**src/rtl/sram_readback_display_pkg.sv**
```systemverilog
// Shared constants and types for the SRAM read-back display slice.
package sram_readback_display_pkg;

    // Number of multiplexed digits on the board display.
    localparam int NUM_DIGITS = 4;

    // Active-low segment patterns {g,f,e,d,c,b,a}.
    localparam logic [6:0] SEG_BLANK = 7'h7F;
    localparam logic [6:0] SEG_DASH  = 7'h3F;

    // Index of the currently driven digit.
    typedef logic [1:0] digitIdx_t;

    // Active-low one-hot anode pattern for a given digit index.
    function automatic logic [NUM_DIGITS-1:0] anodeFor(input digitIdx_t idx);
        logic [NUM_DIGITS-1:0] oneHot;
        oneHot = {{(NUM_DIGITS-1){1'b0}}, 1'b1} << idx;
        return ~oneHot;
    endfunction

endpackage

```
**src/rtl/sram_readback_display_hex7seg.sv**
```systemverilog
// Nibble to active-low seven-segment decoder ({g,f,e,d,c,b,a}); 'b' and 'd' lowercase.
module hex7seg (
    input  logic [3:0] i_nibble,
    output logic [6:0] o_seg
);

    // Pure lookup of the standard hex glyphs.
    always_comb begin
        o_seg = 7'h7F;
        case (i_nibble)
            4'h0: o_seg = 7'h40;
            4'h1: o_seg = 7'h79;
            4'h2: o_seg = 7'h24;
            4'h3: o_seg = 7'h30;
            4'h4: o_seg = 7'h19;
            4'h5: o_seg = 7'h12;
            4'h6: o_seg = 7'h02;
            4'h7: o_seg = 7'h78;
            4'h8: o_seg = 7'h00;
            4'h9: o_seg = 7'h10;
            4'hA: o_seg = 7'h08;
            4'hB: o_seg = 7'h03;
            4'hC: o_seg = 7'h46;
            4'hD: o_seg = 7'h21;
            4'hE: o_seg = 7'h06;
            4'hF: o_seg = 7'h0E;
            default: o_seg = 7'h7F;
        endcase
    end

endmodule

```
**src/rtl/sram_readback_display.sv**
```systemverilog
// Captures the last SRAM read (address + data byte) at the falling edge of the
// read strobe and shows it on the 4-digit multiplexed seven-segment display:
// digit3 = address, digit2 = blank, digits1:0 = data byte in hex.
module sram_readback_display
    import sram_readback_display_pkg::*;
#(
    parameter int REFRESH_DIV = 100000
) (
    input  logic                  clk,
    input  logic                  rst,
    input  logic                  read_strobe,
    input  logic                  read_mode,
    input  logic [1:0]            rd_addr,
    input  logic [7:0]            rd_data,
    output logic [6:0]            seg,
    output logic                  dp,
    output logic [NUM_DIGITS-1:0] an,
    output logic                  valid
);

    localparam int CNT_W = (REFRESH_DIV > 1) ? $clog2(REFRESH_DIV) : 1;
    localparam logic [CNT_W-1:0] CNT_MAX = CNT_W'(REFRESH_DIV - 1);

    logic                  r_strobeD;
    logic                  r_armed;
    logic [1:0]            r_addrHold;
    logic [1:0]            r_addrQ;
    logic [7:0]            r_dataQ;
    logic                  r_valid;
    logic [CNT_W-1:0]      r_refreshCnt;
    digitIdx_t             r_digitIdx;
    logic [6:0]            r_seg;
    logic                  r_dp;
    logic [NUM_DIGITS-1:0] r_an;

    logic                  w_capture;
    logic [3:0]            w_nibble;
    logic [6:0]            w_hexSeg;
    logic [6:0]            w_segNext;

    // A read completes the cycle after the strobe drops. r_armed blocks a strobe
    // that was already high when reset released: that read was cut short and its
    // data is not trustworthy, so the strobe must be seen low once first.
    assign w_capture = r_strobeD & ~read_strobe & r_armed;

    // Strobe history, arming and the address that was on the bus during the read.
    always_ff @(posedge clk or posedge rst) begin
        if (rst) begin
            r_strobeD  <= 1'b0;
            r_armed    <= 1'b0;
            r_addrHold <= 2'b00;
        end else begin
            r_strobeD <= read_strobe;
            if (!read_strobe) begin
                r_armed <= 1'b1;
            end
            if (read_strobe) begin
                r_addrHold <= rd_addr;
            end
        end
    end

    // Capture registers; the latest completed read always wins.
    always_ff @(posedge clk or posedge rst) begin
        if (rst) begin
            r_dataQ <= 8'h00;
            r_addrQ <= 2'b00;
            r_valid <= 1'b0;
        end else if (w_capture) begin
            r_dataQ <= rd_data;
            r_addrQ <= r_addrHold;
            r_valid <= 1'b1;
        end
    end

    // Refresh timer: each digit stays lit for REFRESH_DIV clocks, then the next one.
    always_ff @(posedge clk or posedge rst) begin
        if (rst) begin
            r_refreshCnt <= '0;
            r_digitIdx   <= '0;
        end else if (r_refreshCnt == CNT_MAX) begin
            r_refreshCnt <= '0;
            r_digitIdx   <= r_digitIdx + 2'd1;
        end else begin
            r_refreshCnt <= r_refreshCnt + 1'b1;
        end
    end

    // Pick the nibble shown on the active digit (digit2 is always blank).
    always_comb begin
        w_nibble = 4'h0;
        case (r_digitIdx)
            2'd0:    w_nibble = r_dataQ[3:0];
            2'd1:    w_nibble = r_dataQ[7:4];
            2'd3:    w_nibble = {2'b00, r_addrQ};
            default: w_nibble = 4'h0;
        endcase
    end

    hex7seg u_hex7seg (
        .i_nibble (w_nibble),
        .o_seg    (w_hexSeg)
    );

    // Final glyph: blank on digit2, dashes until the first read lands.
    always_comb begin
        w_segNext = w_hexSeg;
        if (r_digitIdx == 2'd2) begin
            w_segNext = SEG_BLANK;
        end else if (!r_valid) begin
            w_segNext = SEG_DASH;
        end
    end

    // Registered pin drivers so anode and segments switch on the same edge.
    always_ff @(posedge clk or posedge rst) begin
        if (rst) begin
            r_seg <= SEG_BLANK;
            r_dp  <= 1'b1;
            r_an  <= '1;
        end else begin
            r_seg <= w_segNext;
            r_dp  <= ~((r_digitIdx == 2'd3) & read_mode);
            r_an  <= anodeFor(r_digitIdx);
        end
    end

    assign seg   = r_seg;
    assign dp    = r_dp;
    assign an    = r_an;
    assign valid = r_valid;

endmodule

```
**config.mk**
```make
export PLATFORM = asap7
export DESIGN_NAME = sram_readback_display
export DESIGN_NICKNAME = d
export VERILOG_FILES = /design/src/rtl/sram_readback_display_pkg.sv /design/src/rtl/sram_readback_display_hex7seg.sv /design/src/rtl/sram_readback_display.sv
export SDC_FILE = /design/constraint.sdc
export NUM_CORES = 1
export LEC_CHECK = 0
export BUFFER_PORTS_ARGS = -buffer_cell BUFx2_ASAP7_75t_R
export CORE_ASPECT_RATIO = 1.25
export CORE_MARGIN = 3
export CORE_UTILIZATION = 55
export CORNER = TC
export CTS_CLUSTER_SIZE = 28
export DETAILED_ROUTE_END_ITERATION = 6
export PLACE_DENSITY = 0.77
export SETUP_SLACK_MARGIN = 30.0
export SLEW_MARGIN = 10
export SYNTH_ARGS = -nofsm -noshare
export SYNTH_HDL_FRONTEND = slang
export SYNTH_SLANG_ARGS = --single-unit
```
**constraint.sdc**
```tcl
# times in ps, capacitances in fF
create_clock -name clk -period 773 [get_ports clk]
set_input_delay 115.95 -clock clk [delete_from_list [all_inputs] [get_ports clk]]
set_output_delay 115.95 -clock clk [all_outputs]
set_load 10 [all_outputs]
```
==> impl_metrics.json, run 1 <==
{
  "ys_seq_area_share_pct": 53.4,
  "drc": 0,
  "yosys_register_bits": 46,
  "yosys_warnings": 1,
  "drive_gt1_share_pct": 31.9,
  "hold_viol_final": 0,
  "final_util_pct": 67.3,
  "fin_area_um2": 38.7,
  "postCtsSetupBuffers": 0,
  "ant_nets": 0,
  "fin_crit_ps": 327,
  "gp_congestion": 0.505,
  "p_leak_nw": 25.6,
  "syn_area_per_cell_um2": 0.158,
  "grt_pass1_vias": 1842,
  "powerDensity_mw_per_mm2": 3430,
  "cts-root-buf": "BUFx2",
  "cts_resized": 0,
  "setup-violations-final": 0,
  "rsz0062_at_grt": "false",
  "initial_core_util_pct": 56.9,
  "dp_hpwl_um": 387,
  "path_delay_family": "simple AND/OR/NAND/NOR gates",
  "synth.cell_area_um2": 32.7,
  "drv_cap": 0,
  "nNetsFinal": 292,
  "slew_headroom_pct": 32.3,
  "drt-initial-drc-count": 113,
  "ioPinCount": 27,
  "slew_violations": 0,
  "arrival_ps": 367,
  "max_stage_delay_ps": 79,
  "cts_htree_levels": 2,
  "vdd_drop_max_mv": 0.827,
  "path_cells": "OR5x1 > OR5x1 > OR4x1 > OAI21x1 > OA21x2",
  "core.rowCount": 31,
  "cts_sinks": 46,
  "cts_max_path_buffers": 2,
  "critPathSlowestCell": "DFFASRHQNx1",
  "dpl-instance-area_um2": 37.8,
  "path_max_fanout": 7,
  "syn_to_final_growth_pct": 18.3,
  "final_cells": 341,
  "synthCells": 207,
  "timing.final.crit_share_pct": 42.3,
  "cts_buffers": 5,
  "synth.distinct_cells": 27,
  "dp_cells": 333,
  "gr-usage-all-layers_pct": 3.41,
  "clock_skew_ps": 5.42,
  "port_buffers": 26,
  "power_mw": 0.133,
  "path_clk_slew_ps": 39,
  "cts_tree": "built",
  "fp.dieW_um": 12.9,
  "grt_max_degree": 47,
  "max_slew.worst_pin.slew_ps": 217,
  "path_class": "reg2reg",
  "drtPass1Iterations": 4,
  "die_area_um2": 188,
  "fill_cells": 322,
  "start_kind": "flip-flop",
  "routed_wl_um": 503,
  "endpoint_kind": "flip-flop",
  "critPathMostFrequentCell": "OR5x1",
  "hp-class": "reg2reg",
  "postCtsHoldBufs": 0,
  "setup_tns_ps": 0,
  "status": "finished clean",
  "dieHeight_um": 14.6,
  "diodes": 0,
  "vias": 1950,
  "core_area_um2": 57.4,
  "clock_latency_ps": 55,
  "grt_pass1_wl_um": 858,
  "layout_common_cells": "46 x DFFASRHQNx1, 46 x TIEHIx1, 32 x BUFx2",
  "worst-path-buf-inv": 0,
  "via_per_inst": 5.72,
  "cp.required_ps": 813,
  "clock.fmax_mhz": 3060,
  "grt_overflow": 0,
  "wl_per_cell_um": 1.48
}
==> worst register-to-register path, stage by stage (launching register included) <==
cell,delay (ps)
DFFASRHQNx1,79
OR5x1,66
OR5x1,74
OR4x1,54
OAI21x1,15
OA21x2,23
==> worst paths after layout <==
check / from / to / slack, ps / depth (start not counted)
max in group asynchronous: rst / seg[5] / 574 / 2
hold reg to reg: r_armed / r_armed / 52 / 1
setup reg to reg: r_refreshCnt[1] / r_refreshCnt[14] / 446 / 5
setup / recovery: r_refreshCnt[1] / r_refreshCnt[14] / 446 / 5
min in group asynchronous: rst / r_refreshCnt[1] / 102 / 2
hold / removal: r_armed / r_armed / 52 / 1
==> where the power goes <==
part	total (mW)	switching, mW	internal [mW]	leakage [nW]
Combinational	0.0342	0.0212	0.0130	16.8
Clock	0.0389	0.0213	0.0176	0.955
Sequential	0.0596	0.00239	0.0572	7.90
Total	0.133	0.0449	0.0878	25.6
==> flip-flops by register name, indices dropped and copies added, names as in the netlist <==
name          count
an                4
dp                1
r_addrHold        2
r_addrQ           2
r_armed           1
r_dataQ           8
r_digitIdx        2
r_refreshCnt     17
r_strobeD         1
seg               7
valid             1
==> per-stage QoR <==
stage	worst slack [ps]	hold slack, ps
floorplan	461	51.2
global placement	456	54.4
detailed placement	451	54.8
CTS	448	52.2
global route	438	53.9
finish	446	52.4
==> cells in the mapped netlist <==
cell type     n  area (µm²)
AND4x1        2       0.204
AOI211x1      1       0.175
TIEHIx1       1      0.0437
OR4x1         3       0.306
AO211x2       2       0.467
AOI21x1       1       0.117
AND2x2       11       0.962
INVx1        31        1.36
OA21x2       14        1.43
AO221x1       5       0.729
OA211x2       5       0.583
MAJx2         1       0.131
NOR2x1        4       0.350
OAI21x1       7       0.816
AND3x1        7       0.612
OR2x2         8       0.700
XNOR2x2       7        1.12
OR3x1         6       0.525
XOR2x2        5       0.802
DFFASRHQNx1  46        17.4
NAND2x1      23        2.01
NOR3x1        2       0.321
OR5x1         4       0.467
AO21x1        3       0.262
OA31x2        1       0.219
BUFx2         6       0.437
BUFx3         1      0.0875
==> cell families after synthesis <==
| family | after synthesis | share of synthesized area, % |
|---|---|---|
| AOI/OAI and AO/OA | 39 | 14.7 |
| xor gates and xnor gates | 12 | 5.89 |
| adders and majority gates | 1 | 0.402 |
| buffers and inverters | 38 | 5.76 |
| DFF | 46 | 53.4 |
| other | 1 | 0.134 |
| and+or+nand+nor | 70 | 19.8 |
==> per-layer routing <==
metal,part of all wire [%],track usage (%),routed length (µm)
M7,0,0,0
M6,0,0,0
M5,3.4,1.13,17
M4,13,2.22,64
M3,46,6.23,232
M2,38,7.22,189
==> cell type report <==
type | instances | area (µm²) | share of cell area (%)
flip-flops and latches | 46 | 17.4 | 45.1
multi-input cells | 122 | 13.3 | 34.4
tie cells | 46 | 2.01 | 5.21
repair buffers | 26 | 1.90 | 4.90
well taps | 62 | 1.81 | 4.68
inverters | 31 | 1.37 | 3.55
clock buffers | 8 | 0.816 | 2.11
Note: power is estimated with default switching activity, not from simulation.
==> run 2, diff against run 1 <==
- ABC_AREA: default -> 1
- clock period: 773 -> 330 ps (I/O delays scaled with it)
==> run 2 against run 1 <==
Compared with the run above: worst hold slack worse by 47 ps; utilization is 0.60 points higher; synthesized area is 11% higher; cell count is 11% higher; synthesized cell count is 13% higher; register-to-register slack worse by 390 ps; fmax is 17% higher; non-clock buffer count is 7 higher; die area is 6.3% higher; setup slack worse by 390 ps; global-route usage hardly changed.
==> impl_metrics.json, run 2 <==
{
  "status": "finished clean",
  "drive_gt1_share_pct": 28.7,
  "hold_viol_final": 0,
  "worst_slack_ps": 51.4,
  "fp.dieW_um": 13.3,
  "hp-class": "in2reg",
  "p_leak_nw": 28.2,
  "clock.fmax_mhz": 3590,
  "cts_max_path_buffers": 2,
  "gr-usage-all-layers_pct": 3.45,
  "ys_seq_area_share_pct": 47.9,
  "path_class": "reg2reg",
  "switchingPower_mw": 0.119,
  "p_int_mw": 0.182,
  "ioPinCount": 27,
  "syn_area_per_cell_um2": 0.156,
  "setup_tns_ps": 0,
  "postCtsSetupBuffers": 0,
  "drv_cap": 0,
  "cts_sinks": 46,
  "nNetsFinal": 327,
  "slew_headroom_pct": 44.6,
  "max_slew.worst_pin.slew_ps": 177,
  "pwr-share-comb_pct": 28.9,
  "slew_violations": 0,
  "setup-violations-final": 0,
  "yosys_warnings": 1,
  "post-place-ws_ps": 55.8,
  "grt_pass1_vias": 2089,
  "syn_to_final_growth_pct": 16.8,
  "final_cells": 378,
  "gp_congestion": 0.533,
  "ys_top_cells_by_area": "DFFASRHQNx1 48%, NAND2x1 7.2%, NOR2x1 4.8%",
  "synthCells": 233,
  "cts_buffers": 5,
  "drtPass1Iterations": 3,
  "yosys_register_bits": 46,
  "grt_pass1_wl_um": 929,
  "synthArstFlopShare_pct": 100,
  "diodes": 0,
  "reg2reg_depth": 9,
  "arrival_ps": 319,
  "via_per_inst": 5.49,
  "drc": 0,
  "routed_wl_um": 541,
  "path_cells": "BUFx3 > NOR2x2 > NAND2x1 > NAND3x2 > INVx2 > NAND2x2 > AOI21x1 > NAND2x1 > NAND2x1",
  "swShare_pct": 39.4,
  "critPathMostFrequentCell": "NAND2x1",
  "cp.required_ps": 370,
  "vdd_drop_max_mv": 2.28,
  "wl_per_cell_um": 1.43,
  "clock_latency_ps": 56,
  "clock_skew_ps": 5.58,
  "holdPathStages": 2,
  "largest_reg_flops": 17,
  "cts_htree_levels": 2,
  "rsz0062_at_grt": "false",
  "grt_max_degree": 26,
  "dieHeight_um": 15.1,
  "timing.final.crit_share_pct": 84.4,
  "synth.distinct_cells": 29,
  "drt-initial-drc-count": 54,
  "max_stage_delay_ps": 62,
  "cts_tree": "built",
  "core.rowCount": 32,
  "top_register": "r_refreshCnt",
  "synth_top_area_share_pct": 47.9,
  "synth.cell_area_um2": 36.4,
  "critPathSlowestCell": "DFFASRHQNx1",
  "fin_crit_ps": 279,
  "ant_nets": 0,
  "synth_top_cell_by_area": "DFFASRHQNx1",
  "cts-root-buf": "BUFx2",
  "path_clk_slew_ps": 42,
  "p_seq_share_pct": 46.3,
  "port_buffers": 26,
  "dp_hpwl_um": 433,
  "vias": 2077,
  "endpoint_kind": "flip-flop",
  "layout_common_cells": "46 x DFFASRHQNx1, 46 x TIEHIx1, 35 x BUFx2",
  "die_area_um2": 200,
  "p_clk_share_pct": 24.8,
  "start_kind": "flip-flop",
  "path_max_fanout": 10,
  "grt_overflow": 0,
  "synth_most_common_cell": "DFFASRHQNx1",
  "dp_cells": 367,
  "powerDensity_mw_per_mm2": 7090,
  "ys.flop_type": "DFFASRHQNx1",
  "initial_core_util_pct": 58.2,
  "synth_common_cells": "46 x DFFASRHQNx1, 31 x INVx1, 30 x NAND2x1, 20 x NOR2x1, 11 x OA21x2",
  "core_area_um2": 62.5
}
[run 2: through the flow]
step	utilization, %	power (mW)	instance area [µm²]	hold WS, ps
global route	67.9	0.313	42.5	0.518
global placement	66.6	0.231	41.7	52.2
floorplan	-	0.218	38.3	39.1
detailed placement	66.6	0.232	41.7	52.6
finish	67.9	0.301	42.5	5.45
CTS	67.8	0.304	42.4	2.72
[run 2: critical path: cells and delay by family (launching register included)]
| family | cells | cell delay (ps) |
|---|---|---|
| buffers and inverters | 2 | 58 |
| AND/OR/NAND/NOR | 6 | 119 |
| AO/OA/AOI/OAI | 1 | 20 |
| flip-flops | 1 | 62 |
[run 2: what timing repair did]
action / CTS / global route
gates resized for setup: 0 / 0
hold endpoints to repair: 2 / 1
hold buffers: 2 / 1
[run 2: kinds of logic (layout without fill, tap and decap cells)]
family,count (synthesis),after routing,synth area share [%]
AO/OA/AOI/OAI,36,36,10.4
buffers and inverters,41,77,6.97
flip-flops,46,46,47.9
XOR/XNOR,10,10,4.41
other,1,46,0.120
AND/OR/NAND/NOR,99,99,30.2
[run 2: final timing paths]
kind                            startpoint  slack, ps                to
hold / removal                  rd_addr[1]          5     r_addrHold[1]
max in group asynchronous              rst        219        r_dataQ[3]
hold reg to reg            r_refreshCnt[0]         51   r_refreshCnt[0]
setup reg to reg             r_digitIdx[1]         51            seg[0]
min in group asynchronous              rst         15  r_refreshCnt[14]
setup / recovery             r_digitIdx[1]         51            seg[0]
[run 2: metal layers]
layer | wire [µm] | part of all wire, % | track usage, %
M7 | 0 | 0 | 0
M6 | 0 | 0 | 0
M5 | 18 | 3.3 | 1.23
M4 | 51 | 9.4 | 1.65
M3 | 254 | 47 | 6.55
M2 | 217 | 40 | 7.44
[run 2: final cells by class]
class	count	area, µm²
Tie cell	46	2.01
Clock inverter	2	0.160
Tap cell	64	1.87
Multi-Input combinational cell	145	16.4
Sequential cell	46	17.4
Fill cell	361	20.0
Timing Repair Buffer	33	2.46
Inverter	36	1.74
Clock buffer	6	0.437
[run 2: power groups by stage]
stage	Sequential, mW	Combinational [mW]	Clock [mW]
finish	0.139	0.0871	0.0746
global route	0.140	0.0915	0.0812
CTS	0.140	0.0879	0.0760
detailed placement	0.144	0.0874	0
global placement	0.144	0.0866	0
floorplan	0.143	0.0747	0
==> run 3, diff against run 2 <==
- CORE_UTILIZATION: 55 -> 53
- clock period: 330 -> 250 ps (I/O delays scaled with it)
==> run 3 against run 2 <==
Compared with the run above: via count is 18% higher; highest routed layer unchanged; critical endpoint is now seg[5]; wire length up 27%; utilization rose by 9.3 points; the run now ends with negative setup slack unresolved; fmax is 5.0% higher; critical path type unchanged.
==> impl_metrics.json, run 3 (same netlist as run 2, synthesis figures left out) <==
{
  "violations": "negative setup slack",
  "vdd_drop_max_mv": 2.74,
  "m3_usage_pct": 8.78,
  "gp_congestion": 0.529,
  "drc": 0,
  "max_slew.worst_pin.slew_ps": 130,
  "ioPinCount": 27,
  "port_buffers": 26,
  "worst_slack_ps": -15.2,
  "power_mw": 0.438,
  "core_area_um2": 65.4,
  "rsz0062_at_grt": "true",
  "globalRoutem4Util_pct": 1.94,
  "path_clk_slew_ps": 53,
  "hp-class": "in2reg",
  "busiest_layer": "M3",
  "cts_tree": "built",
  "drv_cap": 0,
  "cts_htree_levels": 2,
  "die_area_um2": 205,
  "via_per_inst": 5.54,
  "syn_to_final_growth_pct": 39.0,
  "powerDensity_mw_per_mm2": 8660,
  "ant_nets": 0,
  "timing.final.crit_share_pct": 106,
  "clock_latency_ps": 61,
  "cp.required_ps": 295,
  "critPathMostFrequentCell": "BUFx6f",
  "slew_violations": 0,
  "path_class": "reg2reg",
  "vias": 2455,
  "largest_reg_flops": 17,
  "top_register": "r_refreshCnt",
  "max_stage_delay_ps": 75,
  "cts_buffers": 5,
  "initial_core_util_pct": 55.6,
  "hold_viol_final": 0,
  "dieHeight_um": 15.3,
  "fp.dieW_um": 13.4,
  "final_cells": 443,
  "use_m2_pct": 8.08,
  "dp_hpwl_um": 469,
  "final_util_pct": 77.3,
  "path_max_fanout": 7,
  "layout_common_cells": "46 x DFFASRHQNx1, 46 x TIEHIx1, 44 x BUFx3",
  "clock.fmax_mhz": 3770,
  "cts_sinks": 46,
  "worst-path-buf-inv": 3,
  "drtPass1Iterations": 3,
  "cts_max_path_buffers": 2,
  "path_cells": "BUFx6f > NOR2x2 > NAND2x2 > NAND3x2 > BUFx6f > BUFx6f > OA21x2 > AOI21x1 > NAND2x1",
  "diodes": 0,
  "dp_cells": 383,
  "status": "complete, but fails checks",
  "endpoint_kind": "flip-flop",
  "fin_crit_ps": 265,
  "wl_per_cell_um": 1.55,
  "critPathSlowestCell": "DFFASRHQNx1",
  "arrival_ps": 310,
  "grt_overflow": 0,
  "start_kind": "flip-flop",
  "grt_max_degree": 26,
  "p_leak_nw": 41.8,
  "gr-usage-all-layers_pct": 4.15,
  "setup-violations-final": 6,
  "grt_pass1_wl_um": 1100,
  "drt-initial-drc-count": 33,
  "path_delay_family": "flip-flops",
  "nNetsFinal": 390,
  "ff2ff_setup_slack_ps": -15,
  "routed_wl_um": 687,
  "drive_gt1_share_pct": 45.4,
  "grt_pass1_vias": 2352,
  "cts-root-buf": "BUFx2",
  "clock_skew_ps": 8.12,
  "slew_headroom_pct": 59.4,
  "core.rowCount": 33
}
[run 3: changes by cell type in the layout (fill, tap and decap cells not counted), sizes merged]
cell,delta
CKINVDC,+1
BUF,+61
NAND3,+1
[run 3: cell type report]
type	count	area (µm²)
fillers	297	14.9
multi-input cells	146	18.0
flip-flops and latches	46	17.4
tie cells	46	2.01
inverters	36	1.82
clock buffers	5	0.365
repair buffers	95	8.49
clock inverters	3	0.554
well taps	66	1.92
[run 3: final timing paths]
kind                               start          endpoint  depth (start not counted)
setup reg to reg           r_digitIdx[0]            seg[5]                          9
max in group asynchronous            rst  r_refreshCnt[10]                          4
hold / removal                 read_mode                dp                          4
setup / recovery           r_digitIdx[0]            seg[5]                          9
hold reg to reg                  r_armed           r_armed                          1
min in group asynchronous            rst   r_refreshCnt[9]                          3
[run 3: per-layer routing]
metal,routed length [µm],up-vias,part of all wire [%]
M6,0,0,0
M4,72,21,10
M7,0,-,0
M2,231,1339,34
M3,361,135,53
M1,-,960,-
M5,21,0,3.1
[run 3: timing repair]
action | CTS | global route
gates resized for setup | 22 | 8
setup buffers | 25 | 8
setup endpoints to repair | 22 | 26
hold buffers | 15 | 2
cloned | 2 | 0
endpoints found under the hold margin | 25 | 2
pin swaps | 20 | 16
[run 3: per-stage QoR]
step / hold slack [ps] / cell area, µm² / setup slack, ps / TNS [ps]
floorplan: 27.1 / 38.5 / 0.436 / 0
global placement: 49.5 / 43.5 / -4.39 / -9.97
detailed placement: 49.7 / 43.5 / -12.3 / -40.8
CTS: 0.978 / 49.3 / -11.6 / -58.2
global route: 0.234 / 50.6 / -23.4 / -144
finish: 3.45 / 50.6 / -15.2 / -81.6
[run 3: worst min-delay path, stage by stage]
cell,delay (ps)
BUFx2,13
BUFx2,15
BUFx2,16
NAND2x1,8
[run 3: where the power goes]
group | total (mW) | internal, mW | switching (mW)
registers | 0.184 | 0.176 | 0.00791
logic | 0.141 | 0.0535 | 0.0872
clock network | 0.113 | 0.0298 | 0.0837
total | 0.438 | 0.259 | 0.179
